--- src/rtl/serial_subtractor.sv ---
// serial_subtractor: bit-serial LSB-first unsigned subtractor computing A - B - Bin over WIDTH cycles
//   clk        rising-edge clock
//   rst_n      asynchronous active-low reset
//   start      begin a subtraction (honoured in IDLE or DONE)
//   A, B, Bin  minuend, subtrahend, borrow-in (captured at start)
//   busy       high while bits are being processed
//   done       one-cycle pulse when Diff/Bout hold a new result
//   Diff, Bout registered result and borrow-out
module serial_subtractor #(
  parameter int WIDTH = 4
) (
  input  logic             clk,
  input  logic             rst_n,
  input  logic             start,
  input  logic [WIDTH-1:0] A,
  input  logic [WIDTH-1:0] B,
  input  logic             Bin,
  output logic             busy,
  output logic             done,
  output logic [WIDTH-1:0] Diff,
  output logic             Bout
);
  localparam int IW = (WIDTH > 1) ? $clog2(WIDTH) : 1;
  typedef enum logic [1:0] {IDLE, RUN, DONE} state_t;
  state_t state, state_n;
  logic [WIDTH-1:0] a_sh, b_sh, acc;
  logic [IW-1:0] idx;
  logic br, d, br_n, last;
  assign d    = a_sh[0] ^ b_sh[0] ^ br;
  assign br_n = (~a_sh[0] & b_sh[0]) | (~(a_sh[0] ^ b_sh[0]) & br);
  assign last = idx == IW'(WIDTH - 1);
  assign busy = state == RUN;
  assign done = state == DONE;
  always_comb begin
    state_n = state;
    if (state == RUN) state_n = last ? DONE : RUN;
    else state_n = start ? RUN : IDLE;
  end
  always_ff @(posedge clk or negedge rst_n)
    if (!rst_n) state <= IDLE;
    else state <= state_n;
  // operands shift right so bit 0 is always the current bit; the result
  // shifts in at the MSB so it lands in place after WIDTH steps
  always_ff @(posedge clk or negedge rst_n) begin
    if (!rst_n) begin
      a_sh <= '0;
      b_sh <= '0;
      acc  <= '0;
      idx  <= '0;
      br   <= 1'b0;
      Diff <= '0;
      Bout <= 1'b0;
    end else if (state != RUN && start) begin
      a_sh <= A;
      b_sh <= B;
      br   <= Bin;
      idx  <= '0;
    end else if (state == RUN) begin
      a_sh <= a_sh >> 1;
      b_sh <= b_sh >> 1;
      br   <= br_n;
      acc  <= {d, acc[WIDTH-1:1]};
      idx  <= idx + IW'(1);
      if (last) begin
        Diff <= {d, acc[WIDTH-1:1]};
        Bout <= br_n;
      end
    end
  end
endmodule

--- config.mk ---
export PLATFORM = asap7
export DESIGN_NAME = serial_subtractor
export DESIGN_NICKNAME = d
export VERILOG_FILES = /design/src/rtl/serial_subtractor.sv
export SDC_FILE = /design/constraint.sdc
export NUM_CORES = 1
export LEC_CHECK = 0
export ABC_AREA = 0
export BUFFER_PORTS_ARGS = -buffer_cell BUFx2_ASAP7_75t_R
export CAP_MARGIN = 20
export CORE_MARGIN = 2.5
export CORE_UTILIZATION = 60
export CORNER = TC
export CTS_CLUSTER_SIZE = 40
export DETAILED_ROUTE_END_ITERATION = 6
export GPL_TIMING_DRIVEN = 0
export HOLD_SLACK_MARGIN = 12.0
export MAX_ROUTING_LAYER = M5
export PLACE_DENSITY_LB_ADDON = 0.3
export SYNTH_ARGS = -nofsm -noshare
export SYNTH_HDL_FRONTEND = slang
export SYNTH_SLANG_ARGS = --single-unit
--- constraint.sdc ---
# times in ps, capacitances in fF
create_clock -name clk -period 480 [get_ports clk]
set_input_delay 96 -clock clk [delete_from_list [all_inputs] [get_ports clk]]
set_output_delay 96 -clock clk [all_outputs]
set_load 10 [all_outputs]
==> results of run 1 <==
==> flip-flops by register name, indices dropped and copies added, names as in the netlist <==
| register | flops |
|---|---|
| acc | 3 |
| Bout | 1 |
| state | 2 |
| br | 1 |
| Diff | 4 |
| a_sh | 4 |
| b_sh | 4 |
| idx | 2 |
==> cell usage in the layout (no fill, tap or decap), drive strengths merged, types with 2 or more instances in the layout <==
cell,Yosys,final
BUF,5,27
INV,23,23
DFFASRHQN,21,21
TIEHI,1,21
OA21,13,13
NOR2,6,6
AO221,6,6
OR5,5,5
OA211,4,4
NAND2,4,4
AO21,3,3
AND3,2,2
OR3,2,2
==> Yosys cell counts (all sizes together) <==
cell type | n | area share (%)
AND2 | 1 | 0.56
DFFASRHQN | 21 | 51
BUF | 5 | 3.8
OA211 | 4 | 3.0
OR3 | 2 | 1.1
AO31 | 1 | 1.5
NOR2 | 6 | 3.4
AO221 | 6 | 6.2
AND4 | 1 | 0.66
AOI21 | 1 | 0.75
FA | 1 | 1.3
NAND2 | 4 | 2.6
OA21 | 13 | 8.5
AND3 | 2 | 1.1
INV | 23 | 6.9
OR5 | 5 | 3.8
OR2 | 1 | 0.56
AO21 | 3 | 1.7
TIEHI | 1 | 0.28
XOR2 | 1 | 1.0
==> worst min path at each step <==
stage	endpoint	slack, ps	cells past startpoint
floorplan	acc[1]	70	2
global route	br	54	1
finish	br	54	1
detailed placement	acc[1]	72	2
CTS	br	55	1
global placement	acc[1]	71	2
==> layer usage <==
| metal | GRT usage [%] | vias to the layer above | routed length (um) |
|---|---|---|---|
| M7 | - | - | 0 |
| M6 | - | 0 | 0 |
| M5 | 1.865 | 0 | 21 |
| M4 | 1.804 | 23 | 31 |
| M3 | 6.671 | 68 | 129 |
| M2 | 6.898 | 556 | 94 |
| M1 | - | 403 | - |
==> area by class of cell <==
cell class	instances	area [um2]
Buffer	5	0.5832
Clock buffer	4	0.2916
Fill cell	122	5.336
Inverter	23	1.079
Multi-Input combinational cell	52	5.876
Sequential cell	21	7.961
Tap cell	36	1.050
Tie cell	21	0.9185
Timing Repair Buffer	18	1.312
==> power by group through the flow <==
| stage | combinational [uW] | clock [uW] | sequential, uW |
|---|---|---|---|
| 6_report | 166 | 23.3 | 107 |
| 5_1_grt | 173 | 25.1 | 109 |
| 4_1_cts | 167 | 23.6 | 107 |
| 3_5_place_dp | 167 | 0 | 109 |
| 3_3_place_gp | 164 | 0 | 109 |
| 2_1_floorplan | 145 | 0 | 107 |
==> worst max-delay path, cell delays in order (launching register included) <==
cell	delay [ps]
DFFASRHQNx1	71
INVx1	39
AND2x2	28
BUFx2	36
==> through the flow <==
step	instance area (um2)	total power [uW]	setup slack [ps]	utilization (%)	hold WS, ps
floorplan	16.42	251.3	245.5	-	70.11
global placement	18.78	272.4	222.9	76.94	71.03
detailed placement	18.78	276.3	219.3	76.94	71.75
CTS	19.07	298.3	162.2	78.14	54.78
global route	19.07	307.6	153.3	78.14	53.61
finish	19.07	297.0	161.7	78.14	53.91
==> cells by family (layout without fill, tap and decap cells) <==
group	Yosys count	after routing	share of synthesized area [%]
AOI/OAI and AO/OA	28	28	21.67
xor gates and xnor gates	1	1	1.032
adders and majority gates	1	1	1.313
buffers and inverters	28	50	10.69
DFF	21	21	51.22
other	1	21	0.2814
and+or+nand+nor	22	22	13.79
==> run_results.csv, run 1 <==
group,metric,value,unit
routing,drtIter0Drc,41,
min_path,hold_path.class,"in -> async",
layout,fin_nets,158,
setup_path,ff2ff_path_depth,4,
setup_path,criticalPathCategory,"reg -> out",
place,dp.cells,176,
sta,worst_clock_skew,4.280,ps
power_and_ir_drop,p_comb_share,56.0,%
routing,drt_drc_violations_left,0,
routing,vias,1050,
setup_path,rr_endpoint,"Diff[3]",
layout,drive_gt1_share,40.28,%
clocking,cts_resized,0,
setup_path,startpoint,"state[1]",
clocking,clk_latency,47,ps
power_and_ir_drop,power.share.switching,41.38,%
sta,period_share,66.32,%
layout,n_antenna_cell,0,
clocking,cts.sinks,21,
clocking,postCtsHoldBufs,0,
synthesis,yosysSeqAreaShare,51.22,%
routing,route.detailed.wl_per_inst,1.539,um
floorplanning,core_area,24.41,um2
routing,viasPerCell,5.833,
grt,grt-ovfl-total,0,
synthesis,synth_cell_type_count,25,
power_and_ir_drop,p_int,174.1,uW
power_and_ir_drop,p_switching,122.9,uW
run,timing.max_cap.violations,0,
grt,grt_usage,4.565,%
sta,setup_viol,0,
synthesis,ys_warn_count,1,
synthesis,syn_avg_cell_area,0.1524,um2
setup_path,crit_required,384,ps
floorplanning,die_w,10.09,um
power_and_ir_drop,clkPwrFrac,7.9,%
setup_path,reg2reg_from,"b_sh[0]",
sta,slew_headroom,72.31,%
setup_path,cp.arrival,222,ps
power_and_ir_drop,p_per_area,15570,nW/um2
sta,rsz0062_at_grt,"false",
floorplanning,die_area,101.8,um2
clocking,clk_pin_slew,34,ps
routing,first_pass_iters,4,
setup_path,critPathCapture,"done",
setup_path,regToRegSetupSlack,257,ps
floorplanning,top_level_ports,19,
floorplanning,initial_core_util,63.68,%
routing,drt_wl_total,277,um
setup_path,cp-start-kind,"flip-flop",
synthesis,syn_area,15.54,um2
clocking,root_buffer,"BUFx2",
sta,hold_viol,0,
setup_path,crit_fanout,10,
setup_path,end_kind,"primary output",
sta,tns,0,ps
power_and_ir_drop,p_leak,0.01178,uW
sta,slew_viol_final,0,
grt,grt_max_degree,22,
grt,grt_pass1_wl,452,um
run_status,status,"complete, no violations",
clocking,cts_tree,"built",
synthesis,ys_seq_elements,21,
sta,min_period,318.3,ps
floorplanning,die_y,10.09,um
routing,drtAntennaViolNets,0,
sta,worst_slew_pin_slew,88.62,ps
place,gp_congestion,0.5076,
clocking,cts_buffer_depth,2,
layout,syn_to_final_growth,22.70,%
clocking,cts_buffers,3,
grt,grt_pass1_vias,1020,
sta,max_freq,3141,MHz
layout,fin_cells,180,
power_and_ir_drop,peakVddDrop,0.006597,V
place,dp_hpwl,220.1,um
power_and_ir_drop,p_seq_share,36.1,%
clocking,cts-htree-levels,1,
synthesis,synthCells,102,
clocking,cts_setup_buffers,0,
floorplanning,row_count,18,
place,port_buffers,18,
Note: power is estimated with default switching activity, not from simulation.
==> run 2: changes to the inputs <==
- CORE_UTILIZATION: 60 -> 50
- clock period: 480 -> 270 ps (I/O delays scaled with it)
==> run_results.csv, run 2 (synthesized netlist as in run 1, its figures left out) <==
group,metric,value,unit
run_status,status,"complete, no violations",
routing,drt_wl_total,314,um
setup_path,crit_required,216,ps
layout,fin_cells,189,
layout,syn_to_final_growth,27.68,%
layout,n_antenna_cell,0,
floorplanning,die_w,10.58,um
setup_path,rr_endpoint,"Diff[3]",
sta,tns,0,ps
clocking,clk_pin_slew,40,ps
floorplanning,die_area,111.8,um2
grt,grt_pass1_wl,488,um
clocking,clk_latency,49,ps
clocking,cts.sinks,21,
sta,worst_slew_pin_slew,89.96,ps
power_and_ir_drop,p_leak,0.01303,uW
routing,drtAntennaViolNets,0,
sta,period_share,98.27,%
routing,drtIter0Drc,42,
floorplanning,die_y,10.58,um
setup_path,cp-start-kind,"flip-flop",
place,port_buffers,18,
routing,viasPerCell,5.841,
floorplanning,top_level_ports,19,
layout,final_core_util,70.23,%
grt,grt_usage,4.455,%
floorplanning,initial_core_util,55.00,%
sta,min_period,265.3,ps
place,place_area,18.84,um2
grt,grt_max_degree,22,
layout,fin_nets,165,
power_and_ir_drop,p_per_area,28000,nW/um2
sta,slew_viol_final,0,
clocking,cts-htree-levels,1,
setup_path,criticalPathCategory,"reg -> out",
routing,first_pass_iters,4,
sta,timing.final.ws_setup,4.679,ps
setup_path,slowest_delay,79,ps
layout,reg_top3,"Diff x4, a_sh x4, b_sh x4",
place,dp_hpwl,230.1,um
setup_path,reg2reg_from,"b_sh[0]",
setup_path,ff2ff_path_depth,4,
layout,drive_gt1_share,43.71,%
setup_path,path_common_cell,"BUFx6f",
setup_path,cp_cell_sequence,"BUFx6f -> NAND2x2 -> INVx3 -> BUFx6f",
routing,drt_drc_violations_left,0,
run,timing.max_cap.violations,0,
sta,max_freq,3769,MHz
grt,grt-ovfl-total,0,
power_and_ir_drop,peakVddDrop,0.01285,V
sta,worst_clock_skew,4.155,ps
clocking,cts_tree,"built",
setup_path,crit_fanout,5,
clocking,cts_buffers,3,
setup_path,regToRegSetupSlack,45,ps
clocking,root_buffer,"BUFx2",
clocking,cts_buffer_depth,2,
sta,slew_headroom,71.89,%
place,gp_congestion,0.4879,
place,dp.cells,178,
routing,route.detailed.wl_per_inst,1.661,um
floorplanning,core_area,28.26,um2
setup_path,end_kind,"primary output",
layout,layout_common_cells,"DFFASRHQNx1, TIEHIx1, BUFx2, INVx1, OA21x2",
setup_path,cp.arrival,211,ps
layout,final_area,19.84,um2
sta,setup_viol,0,
min_path,hold_path.class,"in -> async",
routing,vias,1104,
grt,grt_pass1_vias,1043,
setup_path,crit_slowest_cell,"DFFASRHQNx1",
sta,hold_viol,0,
place,dp_slack,50.75,ps
floorplanning,row_count,19,
run 2: cell count changes in the layout (fill, tap and decap cells not counted):
cell,previous run,this run
BUFx2,22,21
BUFx3,2,8
BUFx6f,2,3
INVx1,20,19
INVx3,0,1
INVx4,1,2
run 2: critical path, delay by kind of cell, from the launching register on:
family	cells	cell delay [ps]
buf+inv	3	64
simple gates	1	15
flops	1	79
run 2: report_power, final:
part           switching, uW  total, uW  internal [uW]
Clock                   31.2       44.6           13.4
Sequential              33.9        192            158
Combinational            167        319            152
run 2: layer usage:
metal  up-vias  track usage, %  routed length [um]
M1         417               -                   -
M2         596           5.979                  94
M3          75           7.075                 164
M4          16           1.733                  34
M5           0           1.934                  21
M6           0               -                   0
M7           -               -                   0
run 2: worst max path at each step:
stage | startpoint | to | slack [ps]
floorplan | b_sh[0] | Diff[3] | 66
global route | state[1] | busy | -0.5
detailed placement | b_sh[0] | Diff[3] | 51
global placement | state[1] | done | 54
CTS | state[1] | busy | 0.03
finish | state[1] | busy | 5
run 2: per-stage QoR:
stage | total power [uW] | hold slack, ps
5_1_grt | 572.9 | 23.41
6_report | 555.5 | 23.05
3_5_place_dp | 493.0 | 71.17
2_1_floorplan | 446.7 | 32.84
4_1_cts | 541.1 | 24.78
3_3_place_gp | 485.5 | 70.75
run 2: final cells by class:
cell class	count	area (um2)
Fill cell	138	8.413
Sequential cell	21	7.961
Multi-Input combinational cell	52	5.876
Timing Repair Buffer	25	1.983
Inverter	23	1.108
Tap cell	38	1.108
Tie cell	21	0.9185
Buffer	5	0.5832
Clock buffer	3	0.2187
Clock inverter	1	0.08748
run 2: timing repair:
action	in CTS	in global routing
setup endpoints to repair	2	2
cloned	0	1
hold buffers	1	0
resized for setup	3	3
hold endpoints to repair	21	0
setup buffers	1	4
==> run 3: changes to the inputs <==
- BUFFER_PORTS_ARGS: -buffer_cell BUFx2_ASAP7_75t_R -> unset
- CORE_UTILIZATION: 50 -> 61
- DONT_BUFFER_PORTS: unset -> 1
- clock period: 270 -> 250 ps (I/O delays scaled with it)
==> run_results.csv, run 3 (synthesized netlist as in run 1, its figures left out) <==
group,metric,value,unit
power_and_ir_drop,p_int,321.8,uW
routing,dr_wl_m3,152,um
sta,period_share,97.68,%
routing,drtAntennaViolNets,0,
floorplanning,die_y,10.05,um
layout,layout_common_cells,"DFFASRHQNx1, TIEHIx1, INVx1, OA21x2, BUFx2",
sta,min_period,244.2,ps
sta,worst_slew_pin_slew,108.2,ps
min_path,hold_path.class,"in -> reg",
setup_path,cp.arrival,194,ps
power_and_ir_drop,peakVddDrop,0.01115,V
setup_path,crit_slowest_cell,"DFFASRHQNx1",
setup_path,slowest_delay,76,ps
layout,syn_to_final_growth,16.89,%
power_and_ir_drop,p_switching,236.2,uW
clocking,cts-htree-levels,1,
floorplanning,die_w,10.05,um
power_and_ir_drop,p_seq_share,37.0,%
setup_path,cp-start-kind,"flip-flop",
routing,viasPerCell,6.097,
power_and_ir_drop,p_leak,0.01103,uW
place,dp_hpwl,223.2,um
routing,wl_m2,92,um
grt,grt_pass1_wl,455,um
setup_path,crit_required,200,ps
place,port_buffers,0,
grt,grt_max_degree,22,
clocking,cts_buffer_depth,2,
clocking,cts_setup_buffers,0,
sta,hold_ws,22.97,ps
floorplanning,top_level_ports,19,
grt,m4_usage,1.856,%
sta,max_freq,4095,MHz
grt,grt_pass1_vias,951,
clocking,clk_latency,46,ps
routing,drt_drc_violations_left,0,
layout,n_antenna_cell,0,
run_status,status,"complete, no violations",
setup_path,crit_buf_inv,2,
grt,grt_use_m3,7.549,%
clocking,cts_tree,"built",
setup_path,end_kind,"primary output",
sta,worst_clock_skew,3.725,ps
setup_path,crit_fanout,10,
layout,fin_nets,145,
routing,drt_wl_total,294,um
setup_path,cpLargestDelayFamily,"flip-flops",
setup_path,cp_cell_sequence,"BUFx6f -> NAND2x2 -> INVx4",
sta,tns,0,ps
grt,grt-ovfl-total,0,
routing,route.detailed.wl_per_inst,1.782,um
layout,final_core_util,79.67,%
setup_path,criticalPathCategory,"reg -> out",
sta,slew_headroom,66.19,%
layout,drive_gt1_share,35.11,%
clocking,root_buffer,"BUFx2",
routing,vias,1006,
power_and_ir_drop,p_comb_share,55.1,%
power_and_ir_drop,clkPwrFrac,7.9,%
layout,final_area,18.17,um2
grt,grt-busiest-layer,"M3",
power_and_ir_drop,p_per_area,30710,nW/um2
clocking,cts.sinks,21,
sta,slew_viol_final,0,
routing,first_pass_iters,2,
clocking,cts_buffers,3,
power_and_ir_drop,power.share.switching,42.33,%
sta,hold_viol,0,
routing,dr_wl_m4,34,um
sta,rsz0062_at_grt,"false",
routing,drtIter0Drc,8,
floorplanning,core_area,22.80,um2
grt,grtUsagem2,6.516,%
layout,reg_top3,"Diff x4, a_sh x4, b_sh x4",
floorplanning,die_area,100.9,um2
floorplanning,initial_core_util,68.16,%
run,timing.max_cap.violations,0,
clocking,clk_pin_slew,33,ps
sta,setup_viol,0,
floorplanning,row_count,17,
place,gp_congestion,0.5308,
place,place_area,17.41,um2
grt,grt_usage,4.613,%
==> run 3: cell count changes in the layout (fill, tap and decap cells not counted), sizes merged <==
cell,change
INV,-1
BUF,-19
==> run 3: worst paths after layout <==
kind | startpoint | endpoint | slack [ps] | cells after the start
min in group asynchronous | rst_n | b_sh[0] | 24 | 2
worst min-delay path | B[1] | b_sh[1] | 23 | 2
worst min register to register | acc[1] | acc[1] | 72 | 2
worst max-delay path | state[1] | busy | 6 | 3
worst max register to register | b_sh[0] | Diff[3] | 28 | 4
max in group asynchronous | rst_n | br | 199 | 2
==> run 3: cell type report <==
class | count | area, um2
Sequential cell | 21 | 7.961
Multi-Input combinational cell | 52 | 5.934
Fill cell | 109 | 4.636
Inverter | 23 | 1.123
Tap cell | 34 | 0.9914
Tie cell | 21 | 0.9185
Buffer | 5 | 0.5832
Timing Repair Buffer | 5 | 0.3645
Clock buffer | 4 | 0.2916
==> run 3: routing by layer <==
metal  up-vias  share of wire (%)
M6           0                  0
M4          15                 12
M3          77                 52
M2         537                 31
M5           0                5.1
M7           -                  0
M1         377                  -
==> run 3: metrics by stage <==
stage / cells / total power, uW / worst slack [ps]
4_1_cts: 163 / 555.4 / 0.6450
3_5_place_dp: 156 / 510.4 / 33.89
5_1_grt: 165 / 576.5 / 0.6222
6_report: 165 / 558.0 / 5.811
3_3_place_gp: 156 / 503.0 / 34.57
2_1_floorplan: 122 / 482.5 / 45.93
==> run 3: timing repair <==
item,in CTS,in global routing
setup endpoints to repair,1,2
cloned,0,0
gates resized for setup,1,3
hold buffers,3,2
hold endpoints to repair,22,2
==> run 3: power by group through the flow <==
| stage | Combinational, uW | Clock [uW] | Sequential [uW] |
|---|---|---|---|
| finish | 307 | 44.3 | 206 |
| global route | 320 | 46.8 | 210 |
| CTS | 304 | 44.4 | 207 |
| detailed placement | 301 | 0 | 210 |
| global placement | 295 | 0 | 208 |
| floorplan | 278 | 0 | 205 |
